Note: the PDK is modified. The flow below ran on ASAP7 with modified .lib files, in which the cells' delays, pin capacitances and power were randomly rescaled. The results are therefore not those of the original ASAP7. The other PDK files (.lef, .gds, wire RC) are unchanged.

File: config.mk
export PLATFORM = asap7
export DESIGN_NAME = phy_clk_div_flat
export DESIGN_NICKNAME = d
export VERILOG_FILES = /design/src/rtl/phy_clk_div_if.sv /design/src/rtl/phy_clk_div.sv /design/src/flat_wrapper.sv
export SDC_FILE = /design/constraint.sdc
export NUM_CORES = 1
export LEC_CHECK = 0
export CAP_MARGIN = 20
export CORE_MARGIN = 1.2
export CORE_UTILIZATION = 54
export CORNER = TC
export DETAILED_ROUTE_END_ITERATION = 10
export DONT_BUFFER_PORTS = 1
export PLACE_DENSITY = 0.68
export SETUP_SLACK_MARGIN = 40.0
export SYNTH_ARGS = -nofsm -noshare
export SYNTH_HDL_FRONTEND = slang
export SYNTH_SLANG_ARGS = --single-unit
export TC_NLDM_LIB_FILES = /design/modified/asap7sc7p5t_AO_RVT_TT_nldm_211120.lib /design/modified/asap7sc7p5t_INVBUF_RVT_TT_nldm_220122.lib /design/modified/asap7sc7p5t_OA_RVT_TT_nldm_211120.lib /design/modified/asap7sc7p5t_SIMPLE_RVT_TT_nldm_211120.lib /design/modified/asap7sc7p5t_SEQ_RVT_TT_nldm_220123.lib
File: constraint.sdc
# times in ps, capacitances in fF
create_clock -name clk -period 900 [get_ports clk]
set_clock_uncertainty 10 [all_clocks]
set_input_delay 90 -clock clk [delete_from_list [all_inputs] [get_ports clk]]
set_output_delay 90 -clock clk [all_outputs]
set_load 0.5 [all_outputs]
File: src/rtl/phy_clk_div_if.sv
// phy_clk_div_if: control/status bundle of the programmable clock divider.
//
// Handshake (req/ack level-pulse): the requester raises div_req with a stable
// div_ratio and holds both until div_ack pulses for one cycle. div_ack means the
// code has been copied into the divider. A further load needs div_req to be
// seen low for at least one cycle first. div_ack is never back-pressured.
//
// dbg_state exposes the divider FSM encoding (0 IDLE, 1 RUN, 2 CHANGE).
interface phy_clk_div_if #(
  parameter int RATIO_W = 4
);
  logic               div_en;
  logic [RATIO_W-1:0] div_ratio;
  logic               div_req;
  logic               div_ack;
  logic               clk_div_out;
  logic               clk_en_pulse;
  logic               div_busy;
  logic [1:0]         dbg_state;

  modport master (
    output div_en, div_ratio, div_req,
    input  div_ack, clk_div_out, clk_en_pulse, div_busy, dbg_state
  );

  modport slave (
    input  div_en, div_ratio, div_req,
    output div_ack, clk_div_out, clk_en_pulse, div_busy, dbg_state
  );
endinterface

File: src/rtl/phy_clk_div.sv
// phy_clk_div: glitch-free programmable integer clock divider (/1 .. /2^RATIO_W).
// The divide ratio is changed only on a period boundary, so clk_div_out never
// shows a runt phase, and stopping always completes the current period.
// Optional macro PHY_CLK_DIV_SYNC_EN: div_en/div_req pass through a two-flop
// synchronizer before use (adds two cycles of latency to every response).
module phy_clk_div #(
  parameter int RATIO_W = 4
) (
  input logic          clk,
  input logic          rst,
  phy_clk_div_if.slave bus
);

  typedef enum logic [1:0] {
    IDLE   = 2'd0,
    RUN    = 2'd1,
    CHANGE = 2'd2
  } state_t;

  localparam logic [RATIO_W-1:0] CNT_ONE = 1;
  localparam logic [RATIO_W:0]   HALF_BIAS = 2;

  state_t             state;
  logic [RATIO_W-1:0] ratio_q;
  logic [RATIO_W-1:0] cnt_q;
  logic               req_armed;
  logic               ack_q;
  logic               clk_q;
  logic               pulse_q;
  logic               busy_q;

  logic               en_use;
  logic               req_use;

`ifdef PHY_CLK_DIV_SYNC_EN
  logic [1:0] en_sync;
  logic [1:0] req_sync;

  // Two-flop synchronizers for the asynchronous control levels.
  always_ff @(posedge clk or posedge rst) begin
    if (rst) begin
      en_sync  <= 2'b00;
      req_sync <= 2'b00;
    end else begin
      en_sync  <= {en_sync[0], bus.div_en};
      req_sync <= {req_sync[0], bus.div_req};
    end
  end

  assign en_use  = en_sync[1];
  assign req_use = req_sync[1];
`else
  assign en_use  = bus.div_en;
  assign req_use = bus.div_req;
`endif

  state_t             state_n;
  logic [RATIO_W-1:0] ratio_n;
  logic [RATIO_W-1:0] cnt_n;
  logic [RATIO_W:0]   half_n;
  logic               terminal;
  logic               req_take;
  logic               load;
  logic               running_n;

  // Next-state logic: counting, ratio loading at period boundaries, stopping.
  always_comb begin
    terminal  = (cnt_q == ratio_q);
    // A request is taken once per low->high episode and never while acking.
    req_take  = req_use && req_armed && !ack_q;
    state_n   = state;
    ratio_n   = ratio_q;
    cnt_n     = '0;
    load      = 1'b0;
    case (state)
      IDLE: begin
        if (req_take) begin
          load    = 1'b1;
          ratio_n = bus.div_ratio;
        end
        if (en_use) begin
          state_n = RUN;
        end
      end
      RUN: begin
        cnt_n = terminal ? '0 : cnt_q + CNT_ONE;
        if (terminal && !en_use) begin
          // Period finished with the enable gone: stop, taking a coincident
          // request on this final boundary.
          state_n = IDLE;
          if (req_take) begin
            load    = 1'b1;
            ratio_n = bus.div_ratio;
          end
        end else if (req_take) begin
          state_n = CHANGE;
        end
      end
      CHANGE: begin
        cnt_n = terminal ? '0 : cnt_q + CNT_ONE;
        if (terminal) begin
          load    = 1'b1;
          ratio_n = bus.div_ratio;
          state_n = en_use ? RUN : IDLE;
        end
      end
      default: begin
        state_n = IDLE;
      end
    endcase
    if (state_n == IDLE) begin
      cnt_n = '0;
    end
    running_n = (state_n != IDLE);
    // High phase length is ceil((R+1)/2) counts.
    half_n    = ({1'b0, ratio_n} + HALF_BIAS) >> 1;
  end

  // State, counter, ratio and all outputs register together from next values.
  always_ff @(posedge clk or posedge rst) begin
    if (rst) begin
      state     <= IDLE;
      ratio_q   <= '0;
      cnt_q     <= '0;
      req_armed <= 1'b0;
      ack_q     <= 1'b0;
      clk_q     <= 1'b0;
      pulse_q   <= 1'b0;
      busy_q    <= 1'b0;
    end else begin
      state   <= state_n;
      ratio_q <= ratio_n;
      cnt_q   <= cnt_n;
      if (load) begin
        req_armed <= 1'b0;
      end else if (!req_use) begin
        req_armed <= 1'b1;
      end
      ack_q   <= load;
      clk_q   <= running_n && ({1'b0, cnt_n} < half_n);
      pulse_q <= running_n && (cnt_n == ratio_n);
      busy_q  <= running_n;
    end
  end

  assign bus.div_ack      = ack_q;
  assign bus.clk_div_out  = clk_q;
  assign bus.clk_en_pulse = pulse_q;
  assign bus.div_busy     = busy_q;
  assign bus.dbg_state    = state;

endmodule

File: src/flat_wrapper.sv
// flat-port wrapper written by rule: the top's interface ports become plain ports
module phy_clk_div_flat 
#(
  parameter int RATIO_W = 4
)
  (clk, rst, bus_div_en, bus_div_ratio, bus_div_req, bus_div_ack, bus_clk_div_out, bus_clk_en_pulse, bus_div_busy, bus_dbg_state);
  phy_clk_div_if #(.RATIO_W(RATIO_W)) bus_i ();
  input logic clk;
  input logic rst;
  input wire logic [$bits(bus_i.div_en)-1:0] bus_div_en;
  input wire logic [$bits(bus_i.div_ratio)-1:0] bus_div_ratio;
  input wire logic [$bits(bus_i.div_req)-1:0] bus_div_req;
  output wire logic [$bits(bus_i.div_ack)-1:0] bus_div_ack;
  output wire logic [$bits(bus_i.clk_div_out)-1:0] bus_clk_div_out;
  output wire logic [$bits(bus_i.clk_en_pulse)-1:0] bus_clk_en_pulse;
  output wire logic [$bits(bus_i.div_busy)-1:0] bus_div_busy;
  output wire logic [$bits(bus_i.dbg_state)-1:0] bus_dbg_state;
  assign bus_i.div_en = bus_div_en;
  assign bus_i.div_ratio = bus_div_ratio;
  assign bus_i.div_req = bus_div_req;
  assign bus_div_ack = bus_i.div_ack;
  assign bus_clk_div_out = bus_i.clk_div_out;
  assign bus_clk_en_pulse = bus_i.clk_en_pulse;
  assign bus_div_busy = bus_i.div_busy;
  assign bus_dbg_state = bus_i.dbg_state;
  phy_clk_div #(.RATIO_W(RATIO_W)) u_core (.clk(clk), .rst(rst), .bus(bus_i));
endmodule
File: asap7_excerpts/config.mk
# Excerpt of asap7/config.mk
# A value set with ?= is a default, which the design's own settings replace.
export DONT_USE_CELLS          = *x1p*_ASAP7* *xp*_ASAP7*
export DONT_USE_CELLS          += SDF* ICG*
export MIN_ROUTING_LAYER       ?= M2
export MIN_CLK_ROUTING_LAYER   ?= M4
export MAX_ROUTING_LAYER       ?= M7
File: asap7_excerpts/tech.lef
# Excerpt of asap7/lef/asap7_tech_1x_201209.lef
LAYER M2
  TYPE ROUTING ;
  DIRECTION HORIZONTAL ;
  WIDTH 0.018 ;
  PITCH 0.045 0.036 ;
END M2
LAYER M3
  TYPE ROUTING ;
  DIRECTION VERTICAL ;
  PITCH 0.036 ;
  WIDTH 0.018 ;
END M3
LAYER M4
  TYPE ROUTING ;
  DIRECTION HORIZONTAL ;
  PITCH 0.048 ;
  WIDTH 0.024 ;
END M4
LAYER M5
  TYPE ROUTING ;
  DIRECTION VERTICAL ;
  PITCH 0.048 ;
  WIDTH 0.024 ;
END M5
LAYER M6
  TYPE ROUTING ;
  DIRECTION HORIZONTAL ;
  PITCH 0.064 ;
  WIDTH 0.032 ;
END M6
LAYER M7
  TYPE ROUTING ;
  DIRECTION VERTICAL ;
  PITCH 0.064 ;
  WIDTH 0.032 ;
  TYPE ROUTING ;
  DIRECTION VERTICAL ;
END M7
# Excerpt of asap7/lef/asap7sc7p5t_28_R_1x_220121a.lef
SITE asap7sc7p5t
  CLASS CORE ;
  SIZE 0.054 BY 0.270 ;
END asap7sc7p5t
File: asap7_excerpts/setRC.tcl
# Excerpt of asap7/setRC.tcl
# Resistance in kohm and capacitance in fF, per um of wire. Final timing uses extracted values instead.
set_layer_rc -layer M2 -resistance 4.62311E-02 -capacitance 1.84542E-01
set_layer_rc -layer M3 -resistance 3.63251E-02 -capacitance 1.53955E-01
set_layer_rc -layer M4 -resistance 2.03083E-02 -capacitance 1.89434E-01
set_layer_rc -layer M5 -resistance 1.93005E-02 -capacitance 1.71593E-01
set_layer_rc -layer M6 -resistance 1.18619E-02 -capacitance 1.76146E-01
set_layer_rc -layer M7 -resistance 1.25311E-02 -capacitance 1.47030E-01
set_wire_rc -signal -resistance 3.23151E-02 -capacitance 1.73323E-01
set_wire_rc -clock -resistance 5.13971E-02 -capacitance 1.44549E-01
File: asap7_excerpts/modified/cells.lib
/* modified .lib: these are not the original PDK's values */
/* Excerpt of the modified library that the flow read. It holds, for a selection of cell families,
   the type with the most total area after synthesis of the first run. Some cells of the worst setup
   path after synthesis of the first run are included. Delay tables are given for some arcs of that
   path, cut to the rows and columns near its slews and loads. Where several tables fit an arc's
   edges, the slowest sets its delay; tables that set no delay on this path are left out. The other
   tables are samples, cut to their first index points. All files have the units and conditions of
   the first. Other cells, attributes and tables are omitted. */
/* /design/modified/asap7sc7p5t_AO_RVT_TT_nldm_211120.lib (modified) */
library (asap7sc7p5t_AO_RVT_TT_nldm_211120) {
  delay_model : table_lookup;
  capacitive_load_unit (1,ff);
  leakage_power_unit : "1pW";
  time_unit : "1ps";
  voltage_unit : "1V";
  nom_voltage : 0.7;
  lu_table_template (delay_template_7x7_x1) {
    variable_1 : input_net_transition;
    variable_2 : total_output_net_capacitance;
  }
  cell (AO21x1_ASAP7_75t_R) {
    area : 0.08748;
    leakage_power () {
      value : 101.92;
    }
    pin (Y) {
      direction : output;
      function : "(A1 * A2) + (B)";
      max_capacitance : 46.08;
      timing () {
        related_pin : "B";
        timing_sense : positive_unate;
        timing_type : combinational;
        when : "(!A1 * A2)";
        cell_fall (delay_template_7x7_x1) {
          index_1 ("10, 20");
          index_2 ("0.72, 1.44");
          values ( \
            "34.6317, 39.4225", \
            "38.6493, 43.4083" \
          );
        }
      }
    }
    pin (A1) {
      direction : input;
      capacitance : 0.378097;
    }
    pin (A2) {
      direction : input;
      capacitance : 0.387614;
    }
    pin (B) {
      direction : input;
      capacitance : 0.388101;
    }
  }
}
/* /design/modified/asap7sc7p5t_INVBUF_RVT_TT_nldm_220122.lib (modified) */
library (asap7sc7p5t_INVBUF_RVT_TT_nldm_211120) {
  lu_table_template (delay_template_7x7_x1) {
    variable_1 : input_net_transition;
    variable_2 : total_output_net_capacitance;
  }
  cell (BUFx6f_ASAP7_75t_R) {
    area : 0.1458;
    leakage_power () {
      value : 221.007;
    }
    pin (Y) {
      direction : output;
      function : "A";
      max_capacitance : 184.32;
      timing () {
        related_pin : "A";
        timing_sense : positive_unate;
        timing_type : combinational;
        cell_rise (delay_template_7x7_x1) {
          index_1 ("10, 20, 40");
          index_2 ("5.76, 11.52");
          values ( \
            "29.7615, 36.4901", \
            "34.9689, 41.6695", \
            "42.9613, 49.7356" \
          );
        }
      }
    }
    pin (A) {
      direction : input;
      capacitance : 1.1307;
    }
  }
  cell (INVx1_ASAP7_75t_R) {
    area : 0.04374;
    leakage_power () {
      value : 44.5082;
    }
    pin (Y) {
      direction : output;
      function : "!A";
      max_capacitance : 46.08;
      timing () {
        related_pin : "A";
        timing_sense : negative_unate;
        timing_type : combinational;
        cell_rise (delay_template_7x7_x1) {
          index_1 ("5, 10");
          index_2 ("0.72, 1.44, 2.88");
          values ( \
            "10.4298, 14.8603, 23.519", \
            "13.136, 17.54, 26.1425" \
          );
        }
      }
    }
    pin (A) {
      direction : input;
      capacitance : 0.619928;
    }
  }
}
/* /design/modified/asap7sc7p5t_OA_RVT_TT_nldm_211120.lib (modified) */
library (asap7sc7p5t_OA_RVT_TT_nldm_211120) {
  lu_table_template (delay_template_7x7_x1) {
    variable_1 : input_net_transition;
    variable_2 : total_output_net_capacitance;
  }
  power_lut_template (power_template_7x7_x1) {
    variable_1 : input_transition_time;
    variable_2 : total_output_net_capacitance;
  }
  cell (OA21x2_ASAP7_75t_R) {
    area : 0.10206;
    leakage_power () {
      value : 156.483;
    }
    pin (Y) {
      direction : output;
      function : "(A1 * B) + (A2 * B)";
      max_capacitance : 92.16;
      timing () {
        related_pin : "A1";
        timing_sense : positive_unate;
        timing_type : combinational;
        cell_rise (delay_template_7x7_x1) {
          index_1 ("5, 10");
          index_2 ("1.44, 2.88");
          values ( \
            "31.5524, 37.0691", \
            "33.8274, 39.3404" \
          );
        }
      }
      internal_power () {
        related_pin : "B";
        when : "(!A1 * A2)";
        rise_power (power_template_7x7_x1) {
          index_1 ("5, 10");
          index_2 ("1.44, 2.88, 5.76");
          values ( \
            "0.135589, 0.142142, 0.148789", \
            "0.132699, 0.139053, 0.145871" \
          );
        }
      }
    }
    pin (A1) {
      direction : input;
      capacitance : 0.54359;
    }
    pin (A2) {
      direction : input;
      capacitance : 0.573193;
    }
    pin (B) {
      direction : input;
      capacitance : 0.561201;
    }
  }
}
/* /design/modified/asap7sc7p5t_SIMPLE_RVT_TT_nldm_211120.lib (modified) */
library (asap7sc7p5t_SIMPLE_RVT_TT_nldm_211120) {
  lu_table_template (delay_template_7x7_x1) {
    variable_1 : input_net_transition;
    variable_2 : total_output_net_capacitance;
  }
  power_lut_template (power_template_7x7_x1) {
    variable_1 : input_transition_time;
    variable_2 : total_output_net_capacitance;
  }
  cell (AND3x1_ASAP7_75t_R) {
    area : 0.08748;
    leakage_power () {
      value : 54.4104;
    }
    pin (Y) {
      direction : output;
      function : "(A * B * C)";
      max_capacitance : 46.08;
    }
    pin (A) {
      direction : input;
      capacitance : 0.442316;
    }
    pin (B) {
      direction : input;
      capacitance : 0.414761;
    }
    pin (C) {
      direction : input;
      capacitance : 0.414217;
    }
  }
  cell (AND4x1_ASAP7_75t_R) {
    area : 0.10206;
    pin (Y) {
      direction : output;
      function : "(A * B * C * D)";
      max_capacitance : 46.08;
      timing () {
        related_pin : "A";
        timing_sense : positive_unate;
        timing_type : combinational;
        cell_rise (delay_template_7x7_x1) {
          index_1 ("5, 10");
          index_2 ("0.72, 1.44");
          values ( \
            "22.9821, 26.5818", \
            "23.9671, 27.5976" \
          );
        }
      }
    }
    pin (A) {
      direction : input;
      capacitance : 0.445965;
    }
    pin (B) {
      direction : input;
      capacitance : 0.414391;
    }
    pin (C) {
      direction : input;
      capacitance : 0.411978;
    }
    pin (D) {
      direction : input;
      capacitance : 0.425834;
    }
  }
  cell (MAJx2_ASAP7_75t_R) {
    area : 0.13122;
    leakage_power () {
      value : 94.3877;
    }
    pin (Y) {
      direction : output;
      function : "(A * B) + (A * C) + (B * C)";
      max_capacitance : 92.16;
      timing () {
        related_pin : "A";
        timing_sense : positive_unate;
        timing_type : combinational;
        cell_rise (delay_template_7x7_x1) {
          index_1 ("5, 10, 20");
          index_2 ("1.44, 2.88");
          values ( \
            "22.6788, 26.703", \
            "24.2225, 28.2388", \
            "27.6077, 31.6083" \
          );
        }
      }
    }
    pin (A) {
      direction : input;
      capacitance : 0.460166;
    }
    pin (B) {
      direction : input;
      capacitance : 0.868337;
    }
    pin (C) {
      direction : input;
      capacitance : 0.738438;
    }
  }
  cell (NAND2x1_ASAP7_75t_R) {
    area : 0.08748;
    leakage_power () {
      value : 54.7413;
    }
    pin (Y) {
      direction : output;
      function : "(!A) + (!B)";
      max_capacitance : 46.08;
      timing () {
        related_pin : "A";
        timing_sense : negative_unate;
        timing_type : combinational;
        cell_rise (delay_template_7x7_x1) {
          index_1 ("5, 10");
          index_2 ("0.72, 1.44");
          values ( \
            "9.33939, 12.0072", \
            "10.8833, 13.6386" \
          );
        }
      }
    }
    pin (A) {
      direction : input;
      capacitance : 0.663423;
    }
    pin (B) {
      direction : input;
      capacitance : 0.663522;
    }
  }
  cell (NOR2x1_ASAP7_75t_R) {
    area : 0.08748;
    leakage_power () {
      value : 51.6996;
    }
    pin (Y) {
      direction : output;
      function : "(!A * !B)";
      max_capacitance : 46.08;
      timing () {
        related_pin : "B";
        timing_sense : negative_unate;
        timing_type : combinational;
        cell_fall (delay_template_7x7_x1) {
          index_1 ("20, 40");
          index_2 ("0.72, 1.44");
          values ( \
            "10.3971, 13.2023", \
            "13.5977, 17.4212" \
          );
        }
      }
    }
    pin (A) {
      direction : input;
      capacitance : 0.761034;
    }
    pin (B) {
      direction : input;
      capacitance : 0.773057;
    }
  }
  cell (OR3x1_ASAP7_75t_R) {
    area : 0.08748;
    leakage_power () {
      value : 96.8108;
    }
    pin (Y) {
      direction : output;
      function : "(A) + (B) + (C)";
      max_capacitance : 46.08;
    }
    pin (A) {
      direction : input;
      capacitance : 0.479122;
    }
    pin (B) {
      direction : input;
      capacitance : 0.44798;
    }
    pin (C) {
      direction : input;
      capacitance : 0.448212;
    }
  }
  cell (OR4x1_ASAP7_75t_R) {
    area : 0.10206;
    pin (Y) {
      direction : output;
      function : "(A) + (B) + (C) + (D)";
      max_capacitance : 46.08;
      timing () {
        related_pin : "D";
        timing_sense : positive_unate;
        timing_type : combinational;
        cell_fall (delay_template_7x7_x1) {
          index_1 ("10, 20");
          index_2 ("0.72, 1.44, 2.88");
          values ( \
            "38.0614, 42.1602, 48.8241", \
            "39.9445, 44.0644, 50.7276" \
          );
        }
      }
    }
    pin (A) {
      direction : input;
      capacitance : 0.482902;
    }
    pin (B) {
      direction : input;
      capacitance : 0.447003;
    }
    pin (C) {
      direction : input;
      capacitance : 0.443699;
    }
    pin (D) {
      direction : input;
      capacitance : 0.459458;
    }
  }
  cell (TIEHIx1_ASAP7_75t_R) {
    area : 0.04374;
    leakage_power () {
      value : 0.719003;
    }
    pin (H) {
      direction : output;
      function : "1";
    }
  }
  cell (XOR2x1_ASAP7_75t_R) {
    area : 0.17496;
    pin (Y) {
      direction : output;
      function : "(A * !B) + (!A * B)";
      max_capacitance : 46.08;
      timing () {
        related_pin : "A";
        timing_sense : positive_unate;
        timing_type : combinational;
        when : "!B";
        cell_fall (delay_template_7x7_x1) {
          index_1 ("20, 40, 80");
          index_2 ("0.72, 1.44");
          values ( \
            "22.3527, 24.0441", \
            "26.2715, 27.9639", \
            "32.0073, 33.8266" \
          );
        }
      }
    }
    pin (A) {
      direction : input;
      capacitance : 1.16963;
    }
    pin (B) {
      direction : input;
      capacitance : 1.17239;
    }
  }
  cell (XOR2x2_ASAP7_75t_R) {
    area : 0.16038;
    leakage_power () {
      value : 148.363;
    }
    pin (Y) {
      direction : output;
      function : "(A * !B) + (!A * B)";
      max_capacitance : 92.16;
      internal_power () {
        related_pin : "B";
        when : "!A";
        rise_power (power_template_7x7_x1) {
          index_1 ("5, 10");
          index_2 ("1.44, 2.88");
          values ( \
            "0.178253, 0.183828", \
            "0.17573, 0.181613" \
          );
        }
      }
    }
    pin (A) {
      direction : input;
      capacitance : 0.709044;
    }
    pin (B) {
      direction : input;
      capacitance : 0.748464;
    }
  }
}
/* /design/modified/asap7sc7p5t_SEQ_RVT_TT_nldm_220123.lib (modified) */
library (asap7sc7p5t_SEQ_RVT_TT_nldm_220123) {
  lu_table_template (delay_template_7x7) {
    variable_1 : input_net_transition;
    variable_2 : total_output_net_capacitance;
  }
  power_lut_template (passive_power_template_7x1) {
    variable_1 : input_transition_time;
  }
  cell (DFFASRHQNx1_ASAP7_75t_R) {
    area : 0.37908;
    leakage_power () {
      value : 144.278;
    }
    pin (QN) {
      direction : output;
      function : "IQN";
      max_capacitance : 46.08;
      timing () {
        related_pin : "CLK";
        timing_sense : non_unate;
        timing_type : rising_edge;
        cell_fall (delay_template_7x7) {
          index_1 ("5, 10, 20");
          index_2 ("2.88, 5.76, 11.52");
          values ( \
            "93.4304, 112.097, 142.141", \
            "95.8341, 114.501, 144.552", \
            "100.506, 119.175, 149.229" \
          );
        }
      }
    }
    pin (CLK) {
      direction : input;
      capacitance : 0.449012;
      internal_power () {
        when : "(!D * !RESETN * !SETN * !QN)";
        rise_power (passive_power_template_7x1) {
          index_1 ("5, 10");
          values ( \
            "0.205601, 0.203363" \
          );
        }
      }
    }
    pin (D) {
      direction : input;
      capacitance : 0.544829;
    }
    pin (RESETN) {
      direction : input;
      capacitance : 0.717596;
    }
    pin (SETN) {
      direction : input;
      capacitance : 1.04707;
    }
    ff (IQN,IQNN) {
      clear : "!SETN";
      clocked_on : "CLK";
      next_state : "!D";
      preset : "!RESETN";
    }
  }
}
(results with the modified .lib)
Word level (Yosys, flattened, before mapping)
Cells that the tools add are included.
Operators by class
  $add $sub $neg: 2
  magnitude comparators: 1
  equal/unequal tests: 5
  multiplexer cells: 19
  reductions and logical operators: 11
Operator list (count)
  $mux W4: 6
  $pmux W4 S3: 1
  $eq A4 B4 Y1: 2
  $mux W2: 4
  $mux W1: 6
  $pmux W2 S3: 1
  $add A4 B2 Y5 const B: 1
  $logic_and A1 B1 Y1: 5
  $add A4 B1 Y4 const B: 1
  $logic_not A2 Y1: 2
  $lt A4 B4 Y1: 1
  $pmux W1 S3: 1
  $eq A2 B1 Y1 const B: 1
  $eq A2 B2 Y1 const B: 1
  $logic_not A1 Y1: 2
  $ne A2 B1 Y1 const B: 1
  $reduce_bool A2 Y1: 1
  $reduce_or A2 Y1: 1
Word-level totals
  flip-flop bits (word level): 15
  input port bits: 8
  output and inout port bits: 6
  word-level logic and storage cells: 46

Logic depth before layout (Yosys ltp)
Gate-level depths: netlist of the first run.
  depth in word-level cells: 9
  gate-level depth with buffers: 11
  gate-level depth less buffers: 7

Least setup slack after synthesis of the first run
OpenSTA, ideal clock, no wires.
  path type: register -> register
  start: register u_core.cnt_q[0]
  end: register u_core.pulse_q (netlist: u_core.bus.clk_en_pulse)
  setup time: 26.6 ps
  arrival time: 425.8 ps
  required time: 863.4 ps
  slack: 437.6 ps
  stages on the path, launching flop included: 12
  path buffers: 4
  period minus slack after synthesis: 462.4 ps
  cell sequence: DFFASRHQNx1 XOR2x1 OR4x1 BUFx6f AOI211x1 BUFx6f NOR2x1 AO21x1 BUFx6f XNOR2x2 AND4x1 BUFx3
On the way
  elaborated cells between the ends (all ways): 16
  those cells by class: add/sub: 1; eq/ne: 2; mux: 9; reduce/logical: 4
RTL lines
  from (decl): RTL line phy_clk_div.sv:25  | logic [RATIO_W-1:0] cnt_q;
  from (signal assigned): RTL line phy_clk_div.sv:133  | cnt_q <= cnt_n;
  $eq A4 B4 Y1 (*): RTL line phy_clk_div.sv:68  | terminal = (cnt_q == ratio_q);
  $logic_and A1 B1 Y1: RTL line phy_clk_div.sv:87  | if (terminal && !en_use) begin
  $mux W4: RTL line phy_clk_div.sv:87
  $pmux W4 S3 (*): RTL line phy_clk_div.sv:75  | case (state)
  net u_core.ratio_n[2]: RTL line phy_clk_div.sv:58  | logic [RATIO_W-1:0] ratio_n;
  $eq A4 B4 Y1 (*): RTL line phy_clk_div.sv:141  | pulse_q <= running_n && (cnt_n == ratio_n);
  $logic_and A1 B1 Y1 (*): RTL line phy_clk_div.sv:141
  to (signal assigned): RTL line phy_clk_div.sv:141
  to (decl): RTL line phy_clk_div.sv:29  | logic pulse_q;
The timed path passes the listed nets; every way through them passes the cells marked *.
A chain may end at the register's enable or synchronous reset.

Worst setup path in the final report of the first run
  start: register u_core.state[1] (netlist: u_core.bus.dbg_state[1])
  end: register u_core.clk_q (netlist: u_core.bus.clk_div_out)
On the way
  word-level cells in the longest chain between the ends: 7
  elaborated cells between the ends (all ways): 17
  those cells by class: add/sub: 1; order compare: 1; eq/ne: 2; mux: 8; reduce/logical: 5
RTL lines
  from (decl): RTL line phy_clk_div.sv:23  | state_t state;
  from (signal assigned): RTL line phy_clk_div.sv:131  | state <= state_n;
  parallel branches: the longest is 6 deep, another holds $add A4 B2 Y5
  $logic_and A1 B1 Y1 (*): RTL line phy_clk_div.sv:140  | clk_q <= running_n && ({1'b0, cnt_n} < half_n);
  to (signal assigned): RTL line phy_clk_div.sv:140
  to (decl): RTL line phy_clk_div.sv:28  | logic clk_q;
Mark *: on every way between the ends.

The excerpt's cells in the synthesized netlist of the first run
Instances and area
  DFFASRHQNx1: count 15, area 5.686 µm²
  XOR2x2: count 7, area 1.123 µm²
  OA21x2: count 9, area 0.919 µm²
  BUFx6f: count 5, area 0.729 µm²
  NAND2x1: count 7, area 0.612 µm²
  INVx1: count 11, area 0.481 µm²
  AO21x1: count 4, area 0.350 µm²
  AND3x1: count 3, area 0.262 µm²
  NOR2x1: count 3, area 0.262 µm²
  OR3x1: count 3, area 0.262 µm²
  AND4x1: count 2, area 0.204 µm²
  XOR2x1: count 1, area 0.175 µm²
  MAJx2: count 1, area 0.131 µm²
  OR4x1: count 1, area 0.102 µm²
  TIEHIx1: count 1, area 0.044 µm²
  types not in the excerpt (14): count 22, area 2.479 µm²
  all cells: count 95, area 13.822 µm²

Cell delays on the worst setup path before layout of the first run
OpenSTA, ideal clock, no wires.
Start of the path
  path type: register -> register
  clock arrival at the launching flip-flop: 0.0 ps
Arc by arc
  DFFASRHQNx1: arc CLK -> QN, edges rise -> fall, input slew 0.0 ps, load capacitance 4.06 fF, cell delay 98.7 ps
  XOR2x1: arc A -> Y, edges fall -> fall, input slew 63.4 ps, load capacitance 0.46 fF, cell delay 29.0 ps
  OR4x1: arc D -> Y, edges fall -> fall, input slew 14.6 ps, load capacitance 1.13 fF, cell delay 41.3 ps
  BUFx6f: arc A -> Y, edges fall -> fall, input slew 17.2 ps, load capacitance 4.12 fF, cell delay 33.5 ps
  AOI211x1: arc A1 -> Y, edges fall -> rise, input slew 15.0 ps, load capacitance 1.13 fF, cell delay 28.4 ps
  BUFx6f: arc A -> Y, edges rise -> rise, input slew 38.9 ps, load capacitance 5.94 fF, cell delay 42.7 ps
  NOR2x1: arc B -> Y, edges rise -> fall, input slew 22.0 ps, load capacitance 0.39 fF, cell delay 9.4 ps
  AO21x1: arc B -> Y, edges fall -> fall, input slew 13.2 ps, load capacitance 1.13 fF, cell delay 38.7 ps
  BUFx6f: arc A -> Y, edges fall -> fall, input slew 19.8 ps, load capacitance 2.05 fF, cell delay 32.5 ps
  XNOR2x2: arc B -> Y, edges fall -> rise, input slew 11.3 ps, load capacitance 0.45 fF, cell delay 23.4 ps
  AND4x1: arc A -> Y, edges rise -> rise, input slew 7.0 ps, load capacitance 0.59 fF, cell delay 22.7 ps
  BUFx3: arc A -> Y, edges rise -> rise, input slew 11.8 ps, load capacitance 0.54 fF, cell delay 25.6 ps
At the end point
  arrival time: 425.8 ps
  required time: 863.4 ps
  slack: 437.6 ps

(results with the modified .lib)
==> results of run 1 <==
==> critical path, cell delays in order (launching register included) <==
cell and delay, ps:
DFFASRHQNx1 133, INVx1 43, OA21x2 49, AOI211x1 81, OA21x2 78, AOI211x1 36
OA21x2 39
==> stage by stage <==
step | utilization | hold WS [ps] | power [W] | setup WS (ps) | std cells
global route | 0.601 | 1.95 | 0.0000946 | 403 | 138
global placement | 0.586 | 78.9 | 0.0000792 | 443 | 133
floorplan | - | 77.2 | 0.0000863 | 438 | 109
finish | 0.601 | 8.16 | 0.0000887 | 427 | 138
CTS | 0.601 | 5.48 | 0.0000894 | 424 | 138
detailed placement | 0.586 | 77.9 | 0.0000797 | 430 | 133
==> cell families (layout without fill, tap and decap cells) <==
family,count (synthesis),after routing,share of synthesized area
simple gates,24,24,0.159
flops,15,15,0.411
xor+xnor,10,10,0.118
buf+inv,24,17,0.139
other cells,1,15,0.00316
fa+ha+maj,1,1,0.00949
compound gates,20,20,0.159
==> power groups by stage <==
| stage | Sequential, W | Combinational, W | Clock (W) |
|---|---|---|---|
| final | 0.0000308 | 0.0000482 | 0.00000963 |
| after floorplan | 0.0000270 | 0.0000593 | 0 |
| after CTS | 0.0000308 | 0.0000487 | 0.00000994 |
| after global routing | 0.0000316 | 0.0000524 | 0.0000106 |
| after detailed placement | 0.0000313 | 0.0000484 | 0 |
| after global placement | 0.0000310 | 0.0000481 | 0 |
==> synth_stat cells, drive strengths merged, types with 3 or more instances <==
master	n	area [um2]
DFFASRHQN	15	5.69
BUF	12	1.33
INV	12	0.598
OA21	9	0.919
XOR2	8	1.30
NAND2	7	0.612
AO21	4	0.350
AND3	3	0.262
NOR2	3	0.262
OR2	3	0.292
OR3	3	0.262
==> how the worst max path moves through the flow <==
stage,start,endpoint,slack [ps],depth (start not counted)
after floorplan,u_core.cnt_q[0],u_core.bus.clk_en_pulse,438,11
after global placement,u_core.bus.dbg_state[1],u_core.bus.clk_en_pulse,443,7
after detailed placement,u_core.bus.dbg_state[1],u_core.bus.clk_en_pulse,430,7
after CTS,u_core.bus.dbg_state[1],u_core.bus.clk_en_pulse,424,7
after global routing,u_core.cnt_q[0],u_core.bus.clk_div_out,403,6
final,u_core.bus.dbg_state[1],u_core.bus.clk_div_out,427,6
==> cell type report <==
cell class | count | area (um2)
fillers | 139 | 9.62
multi-input cells | 55 | 6.17
flip-flops and latches | 15 | 5.69
well taps | 36 | 1.05
tie cells | 15 | 0.656
inverters | 12 | 0.598
clock buffers | 4 | 0.292
repair buffers | 1 | 0.0729
==> metal layers <==
layer,track usage,up-vias,routed length [um]
M7,0,-,0
M6,0,0,0
M5,0.0223,0,8
M4,0.0246,12,23
M3,0.0921,44,98
M2,0.106,434,75
M1,-,297,-
==> flip-flops by register name, indices dropped and copies added, names as in the netlist <==
register                 count
u_core.bus.dbg_state         2
u_core.bus.clk_en_pulse      1
u_core.bus.div_busy          1
u_core.cnt_q                 4
u_core.req_armed             1
u_core.bus.clk_div_out       1
u_core.ratio_q               4
u_core.bus.div_ack           1
==> repair_timing <==
| item | CTS | global route |
|---|---|---|
| hold endpoints to repair | 1 | 0 |
| setup endpoints to repair | 0 | 0 |
| hold buffers | 1 | 0 |
==> summary.txt, run 1 <==
Routing
  – Via count of the routed design: 787
  – DRC: 0
  – Initial DRT Pass Iterations: 2
  – Antenna-violating nets left: 0
  – Vias per inst: 5.70
  – Total Routed Length: 206 um
  – DR WL/cell: 1.49 um
  – DR iter-0 viols: 13

Die
  – Die height: 7.46 um
  – Total core area: 24.1 um2
  – Ports: 14
  – Initial Util: 0.572
  – Die Wd: 7.46 um
  – Cell Rows: 18
  – Die area: 55.6 um2

Setup path
  – Crit path kind: reg2reg
  – CP max FO: 11
  – Crit path required time: 957 ps
  – R2r setup slk: 427 ps
  – Reg2reg end: u_core.bus.clk_div_out
  – Reg2reg start: u_core.bus.dbg_state[1]
  – CP Capture Type: flip-flop
  – Arrival time worst endpoint: 530 ps
  – R2R depth: 6
  – Crit start category: flip-flop

Timing
  – Min cycle time layout: 473 ps
  – Worst-margin pin slew: 187 ps
  – RSZ-0062 raised after global routing: no
  – Setup violators final: 0
  – Max-slew headroom: 0.414
  – Slew Limit Fails: 0
  – Fin crit share: 0.525
  – Final Hold Viols: 0
  – Max Freq: 2110 MHz
  – Post-Route Setup TNS: 0 ps

Pwr
  – Clock power frac: 0.109
  – Switching Fraction: 0.438
  – Pwr dens: 6110 mW/mm2
  – Psw: 0.0000389 W
  – Comb pwr share: 0.544
  – Cell internal pwr: 0.0000498 W
  – Peak supply drop: 2.15 mV
  – Leak: 5.57 nW
  – Sequential share of power: 0.347

Worst hold path
  – WHS Path Cells: 1
  – Hold Crit Start: bus_div_en
  – Hold WC Path Type: in2reg
  – Worst hold path endpoint: u_core.bus.dbg_state[0]

Logic synthesis
  – Synthesis Warnings: 1
  – #FFs+latches synth: 15
  – Netlist Area Pre-Place: 13.8 um2
  – Syn Inst Count: 95
  – Async S/R FF share, synth: 1.00
  – Ys flop type: DFFASRHQNx1
  – Syn Area/Cell: 0.145 um2
  – Distinct cells, synth: 29
  – Sequential-to-total area share from yosys stat: 0.411

Place
  – Final GP Congestion: 0.489
  – Buffers added on ports: 0
  – Area post-placement: 14.2 um2
  – Hpwl dp: 167 um

GRT
  – Overflow after GRT: 0
  – Largest net degree at the start of global routing: 16
  – Global-route wire length before repair: 355 um
  – Gr usage total: 0.0496
  – Vias in the first global route: 760

Final layout
  – NumNets Final: 111
  – Commonest non-fill, non-tap cells in the layout: DFFASRHQNx1 (15), TIEHIx1 (15), INVx1 (11)
  – Synthesis-to-layout area growth: 5.06%
  – Final Cell Area: 14.5 um2
  – Diodes inserted: 0
  – Fraction of layout cells with a size suffix above 1: 0.275

Clocking
  – CTS tree: built
  – Post-CTS Setup Bufs: 0
  – Clk Latency, worst-skew pair: 69 ps
  – Post-CTS resize count: 0
  – CTS buffer count: 3
  – Clock root cell: BUFx2
  – H-tree depth: 1
  – # clock sinks: 15
  – CTS max path bufs: 2
  – Clock transition at path regs: 41 ps

Status
  – Status: finished clean

Job
  – MaxCap Viol Count: 0
Note: power is estimated with default switching activity, not from simulation.
==> inputs of run 2 (changes only) <==
clock period = 490 ps   (was 900 ps; I/O delays follow)
(results with the modified .lib)
==> run 2 against run 1 <==
Non-clock buffer count grew 12. Sequential cell count is the same. Count of clock-buffer cells in the layout is the same. Via count grew 10%. Total power grew 97%. Cell count grew 8.7%. Clock power grew 87%. Critical path type unchanged. Highest routed layer unchanged. Core utilization grew 3.9 points. Sequential power grew 71%. Worst setup slack lost 370 ps.
==> summary.txt, run 2 (synthesized netlist as in run 1, its figures left out) <==
Place
  – Area post-placement: 14.4 um2 (was 14.2 um2)
  – Hpwl dp: 169 um (was 167 um)
  – Buffers added on ports: 0 (unchanged)
  – Final GP Congestion: 0.483 (was 0.489)

Final layout
  – Synthesis-to-layout area growth: 11.9% (was 5.06%)
  – Final Cell Area: 15.5 um2 (was 14.5 um2)
  – Fillers: 134 (was 139)
  – Commonest non-fill, non-tap cells in the layout: DFFASRHQNx1 (15), TIEHIx1 (15), BUFx2 (12) (was DFFASRHQNx1 (15), TIEHIx1 (15), INVx1 (11))
  – Diodes inserted: 0 (unchanged)
  – Fraction of layout cells with a size suffix above 1: 0.351 (was 0.275)
  – NumNets Final: 123 (was 111)

Clocking
  – # clock sinks: 15 (unchanged)
  – Clock transition at path regs: 42 ps (was 41 ps)
  – Clk Latency, worst-skew pair: 70 ps (was 69 ps)
  – CTS buffer count: 3 (unchanged)
  – CTS max path bufs: 2 (unchanged)
  – Post-CTS resize count: 0 (unchanged)
  – CTS tree: built (unchanged)
  – H-tree depth: 1 (unchanged)
  – Clock root cell: BUFx2 (unchanged)

Setup path
  – CP max FO: 9 (was 11)
  – R2R depth: 8 (was 6)
  – Reg2reg start: u_core.bus.dbg_state[1] (unchanged)
  – Crit path kind: reg2reg (unchanged)
  – Arrival time worst endpoint: 471 ps (was 530 ps)
  – Crit path required time: 530 ps (was 957 ps)
  – Crit start category: flip-flop (unchanged)
  – Reg2reg end: u_core.bus.clk_en_pulse (was u_core.bus.clk_div_out)
  – CP Capture Type: flip-flop (unchanged)
  – R2r setup slk: 58 ps (was 427 ps)

GRT
  – Global-route wire length before repair: 358 um (was 355 um)
  – Overflow after GRT: 0 (unchanged)
  – Largest net degree at the start of global routing: 16 (unchanged)
  – Gr usage total: 0.0496 (about the same)
  – Vias in the first global route: 803 (was 760)

Timing
  – Max-slew headroom: 0.412 (was 0.414)
  – Post-Route Setup TNS: 0 ps (unchanged)
  – Setup violators final: 0 (unchanged)
  – Fin crit share: 0.881 (was 0.525)
  – Min cycle time layout: 432 ps (was 473 ps)
  – Worst-margin pin slew: 188 ps (was 187 ps)
  – RSZ-0062 raised after global routing: no (unchanged)
  – Slew Limit Fails: 0 (unchanged)
  – Final Hold Viols: 0 (unchanged)
  – Max Freq: 2320 MHz (was 2110 MHz)

Die
  – Cell Rows: 18 (unchanged)
  – Die height: 7.46 um (unchanged)
  – Total core area: 24.1 um2 (unchanged)
  – Die Wd: 7.46 um (unchanged)
  – Die area: 55.6 um2 (unchanged)
  – Initial Util: 0.572 (unchanged)
  – Ports: 14 (unchanged)

Routing
  – DRC: 0 (unchanged)
  – Vias per inst: 5.79 (was 5.70)
  – Via count of the routed design: 869 (was 787)
  – DR WL/cell: 1.43 um (was 1.49 um)
  – DR iter-0 viols: 31 (was 13)
  – Antenna-violating nets left: 0 (unchanged)
  – Initial DRT Pass Iterations: 2 (unchanged)
  – Total Routed Length: 215 um (was 206 um)

Pwr
  – Peak supply drop: 3.98 mV (was 2.15 mV)
  – Switching Fraction: 0.429 (was 0.438)
  – Comb pwr share: 0.595 (was 0.544)
  – Leak: 6.23 nW (was 5.57 nW)
  – Cell internal pwr: 0.0000997 W (was 0.0000498 W)
  – Psw: 0.0000749 W (was 0.0000389 W)
  – Pwr dens: 11300 mW/mm2 (was 6110 mW/mm2)
  – Clock power frac: 0.103 (was 0.109)
  – Sequential share of power: 0.302 (was 0.347)

Status
  – Status: finished clean (unchanged)

Job
  – MaxCap Viol Count: 0 (unchanged)

Worst hold path
  – Hold WC Path Type: in2async (was in2reg)
-- run 2: cell count changes in the layout (fill, tap and decap cells not counted), sizes merged --
| cell | change |
|---|---|
| BUF | +12 |
-- run 2: per-stage QoR --
| step | setup WS (ps) | hold WS, ps | total power (W) | utilization | std cells |
|---|---|---|---|---|---|
| 2_1_floorplan | 30.2 | 36.2 | 0.000159 | - | 109 |
| 5_1_grt | 41.8 | 4.68 | 0.000184 | 0.641 | 150 |
| 3_3_place_gp | 65.9 | 37.9 | 0.000150 | 0.597 | 136 |
| 6_report | 58.2 | 3.87 | 0.000175 | 0.641 | 150 |
| 3_5_place_dp | 61.3 | 37.9 | 0.000151 | 0.597 | 136 |
| 4_1_cts | 57.0 | 4.94 | 0.000172 | 0.633 | 148 |
-- run 2: layer usage --
layer  up-vias  wire [um]  track usage
M6           0          0            0
M3          47        104        0.101
M1         321          -            -
M2         490         83        0.102
M7           -          0            0
M5           0          9       0.0230
M4          11         17       0.0159
-- run 2: what timing repair did --
| item | CTS | global route |
|---|---|---|
| setup endpoints to repair | 0 | 1 |
| hold endpoints to repair | 22 | 0 |
| hold buffers | 8 | 0 |
| setup buffers | 0 | 2 |
-- run 2: worst max-delay path, stage by stage, from the launching register on --
cell,delay (ps)
DFFASRHQNx1,111
INVx1,38
OA21x2,46
AOI211x1,45
BUFx3,69
NAND2x1,16
AND4x1,26
AO21x1,24
AND4x1,26
-- run 2: worst max path at each step --
stage	slack, ps	cells after the start	end	from
final	58	8	u_core.bus.clk_en_pulse	u_core.bus.dbg_state[1]
after global routing	42	8	u_core.bus.clk_en_pulse	u_core.bus.dbg_state[1]
after CTS	57	6	u_core.bus.clk_div_out	u_core.bus.dbg_state[1]
after detailed placement	61	6	u_core.bus.clk_div_out	u_core.cnt_q[0]
after global placement	66	6	u_core.bus.clk_div_out	u_core.cnt_q[1]
after floorplan	30	11	u_core.bus.clk_en_pulse	u_core.cnt_q[0]
-- run 2: power groups by stage --
stage / Combinational, W / Sequential [W] / Clock [W]
after floorplan: 0.000109 / 0.0000496 / 0
after global placement: 0.0000965 / 0.0000536 / 0
after detailed placement: 0.0000974 / 0.0000538 / 0
after CTS: 0.000101 / 0.0000528 / 0.0000181
after global routing: 0.000110 / 0.0000539 / 0.0000194
final: 0.000104 / 0.0000527 / 0.0000180
-- run 2: area by class of cell --
type | count | area, um2 | area share
Tap cell | 36 | 1.05 | 0.0679
Inverter | 12 | 0.598 | 0.0386
Clock buffer | 4 | 0.292 | 0.0189
Timing Repair Buffer | 13 | 1.02 | 0.0660
Multi-Input combinational cell | 55 | 6.17 | 0.399
Sequential cell | 15 | 5.69 | 0.368
Tie cell | 15 | 0.656 | 0.0424
==> inputs of run 3 (changes only) <==
CELL_PAD_IN_SITES_DETAIL_PLACEMENT = 1   (was default)
CELL_PAD_IN_SITES_GLOBAL_PLACEMENT = 1   (was default)
CORE_UTILIZATION = 49   (was 54)
PLACE_DENSITY = 0.75   (was 0.68)
(results with the modified .lib)
==> run 3 against run 2 <==
Via count is 1.8% lower. Count of clock-buffer cells in the layout is the same. Global-route usage increased by 0.54 points. Worst hold slack got worse by 0.31 ps. Combinational power increased by 4%. Cell count rose by 3.3%. Routed wire length is 11% higher. Critical endpoint unchanged. Largest power group unchanged.
==> summary.txt, run 3 (synthesized netlist as in run 1, its figures left out) <==
Timing
  – Setup violators final: 0 (unchanged)
  – Fin crit share: 0.866 (was 0.881)
  – Final Hold Viols: 0 (unchanged)
  – Slew Limit Fails: 0 (unchanged)
  – RSZ-0062 raised after global routing: no (unchanged)
  – Post-Route Setup TNS: 0 ps (unchanged)
  – Fin worst setup slack: 65.8 ps (was 58.2 ps)
  – Max-slew headroom: 0.429 (was 0.412)
  – Min cycle time layout: 424 ps (was 432 ps)
  – Worst-margin pin slew: 183 ps (was 188 ps)
  – Max Freq: 2360 MHz (was 2320 MHz)

Clocking
  – CTS max path bufs: 2 (unchanged)
  – # clock sinks: 15 (unchanged)
  – Clock transition at path regs: 41 ps (was 42 ps)
  – Clk Latency, worst-skew pair: 69 ps (was 70 ps)
  – Post-CTS resize count: 0 (unchanged)
  – CTS buffer count: 3 (unchanged)
  – H-tree depth: 1 (unchanged)
  – CTS tree: built (unchanged)
  – Clock root cell: BUFx2 (unchanged)

Final layout
  – Final non-filler cell total: 155 (was 150)
  – Commonest non-fill, non-tap cells in the layout: DFFASRHQNx1 (15), TIEHIx1 (15), BUFx2 (12) (unchanged)
  – Area of the multi-input gates: 6.17 um2 (unchanged)
  – Fillers: 205 (was 134)
  – Synthesis-to-layout area growth: 14.7% (was 11.9%)
  – Storage element area: 5.69 um2 (unchanged)
  – NumNets Final: 126 (was 123)
  – Diodes inserted: 0 (unchanged)
  – Fraction of layout cells with a size suffix above 1: 0.368 (was 0.351)

Routing
  – Antenna-violating nets left: 0 (unchanged)
  – Via count of the routed design: 853 (was 869)
  – DR iter-0 viols: 7 (was 31)
  – DRC: 0 (unchanged)
  – Initial DRT Pass Iterations: 2 (unchanged)
  – DR WL/cell: 1.54 um (was 1.43 um)
  – Total Routed Length: 239 um (was 215 um)
  – Vias per inst: 5.50 (was 5.79)

Die
  – Initial Util: 0.514 (was 0.572)
  – Total core area: 26.9 um2 (was 24.1 um2)
  – Die height: 7.71 um (was 7.46 um)
  – Ports: 14 (unchanged)
  – Cell Rows: 19 (was 18)
  – Die area: 59.5 um2 (was 55.6 um2)
  – Die Wd: 7.71 um (was 7.46 um)

Setup path
  – CP max FO: 9 (unchanged)
  – Reg2reg start: u_core.bus.dbg_state[0] (was u_core.bus.dbg_state[1])
  – Crit start category: flip-flop (unchanged)
  – Arrival time worst endpoint: 462 ps (was 471 ps)
  – Crit path required time: 528 ps (was 530 ps)
  – R2r setup slk: 66 ps (was 58 ps)
  – CP Capture Type: flip-flop (unchanged)
  – R2R depth: 9 (was 8)
  – Reg2reg end: u_core.bus.clk_en_pulse (unchanged)
  – Crit path kind: reg2reg (unchanged)

Status
  – Status: finished clean (unchanged)

GRT
  – Overflow after GRT: 0 (unchanged)
  – Vias in the first global route: 869 (was 803)
  – Global-route wire length before repair: 410 um (was 358 um)
  – Largest net degree at the start of global routing: 16 (unchanged)
  – Gr usage total: 0.0549 (was 0.0496)

Worst hold path
  – Hold WC Path Type: in2async (unchanged)

Place
  – Buffers added on ports: 0 (unchanged)
  – Final GP Congestion: 0.492 (was 0.483)
  – Cells after DPL: 138 (was 136)
  – DP Worst Slack: 31.6 ps (was 61.3 ps)
  – Hpwl dp: 190 um (was 169 um)

Job
  – MaxCap Viol Count: 0 (unchanged)

Pwr
  – Leak: 6.56 nW (was 6.23 nW)
  – Peak supply drop: 3.99 mV (was 3.98 mV)
  – Pwr dens: 11300 mW/mm2 (about the same)
==> run 3: report_power, final <==
part           internal, W  switching, W  leakage (nW)
clock network   0.00000689     0.0000107         0.147
logic            0.0000552     0.0000530          5.18
registers        0.0000402     0.0000130          1.23
total             0.000102     0.0000767          6.56
==> run 3: worst max-delay path, cell delays in order (launching register included) <==
cell and delay, ps:
DFFASRHQNx1 129, INVx6 30, OA21x2 39, AOI211x1 21, BUFx6f 48, BUFx3 34
NAND2x1 13, AND4x1 26, AO21x1 24, AND4x1 26
==> run 3: worst max path at each step <==
stage                                  from                      end  slack (ps)  cells after the start
floorplan                   u_core.cnt_q[0]  u_core.bus.clk_en_pulse          30                     11
global placement    u_core.bus.dbg_state[1]   u_core.bus.clk_div_out          37                      6
detailed placement  u_core.bus.dbg_state[1]   u_core.bus.clk_div_out          32                      6
CTS                 u_core.bus.dbg_state[0]  u_core.bus.clk_en_pulse          50                      8
global route        u_core.bus.dbg_state[0]  u_core.bus.clk_en_pulse          54                      9
finish              u_core.bus.dbg_state[0]  u_core.bus.clk_en_pulse          66                      9
==> run 3: metrics by stage <==
stage / util / instance area (um2) / hold WS [ps] / power, W
6_report: 0.590 / 15.8 / 3.56 / 0.000179
5_1_grt: 0.590 / 15.8 / 3.22 / 0.000191
4_1_cts: 0.579 / 15.6 / 0.327 / 0.000177
3_5_place_dp: 0.539 / 14.5 / 36.8 / 0.000153
3_3_place_gp: 0.539 / 14.5 / 37.2 / 0.000151
2_1_floorplan: - / 14.4 / 36.2 / 0.000159
==> run 3: routing by layer <==
layer,wire (um),global-route usage,vias to the layer above,share of wire
M7,0,0,-,0
M4,19,0.0189,10,0.079
M2,89,0.113,479,0.37
M3,119,0.114,37,0.50
M1,-,-,327,-
M5,11,0.0216,0,0.046
M6,0,0,0,0
==> run 3: final cells by class <==
class / instances / area share
multi-input combinational: 55 / 0.389
sequential: 15 / 0.359
timing repair buffer: 16 / 0.0846
tap: 38 / 0.0699
tie: 15 / 0.0414
inverter: 12 / 0.0377
clock buffer: 4 / 0.0184
==> run 3: timing repair <==
action	in CTS	in global routing
pin swaps	1	0
hold buffers	6	2
hold endpoints to repair	21	2
endpoints found under the setup margin	2	2
setup buffers	4	1
gates cloned	0	0
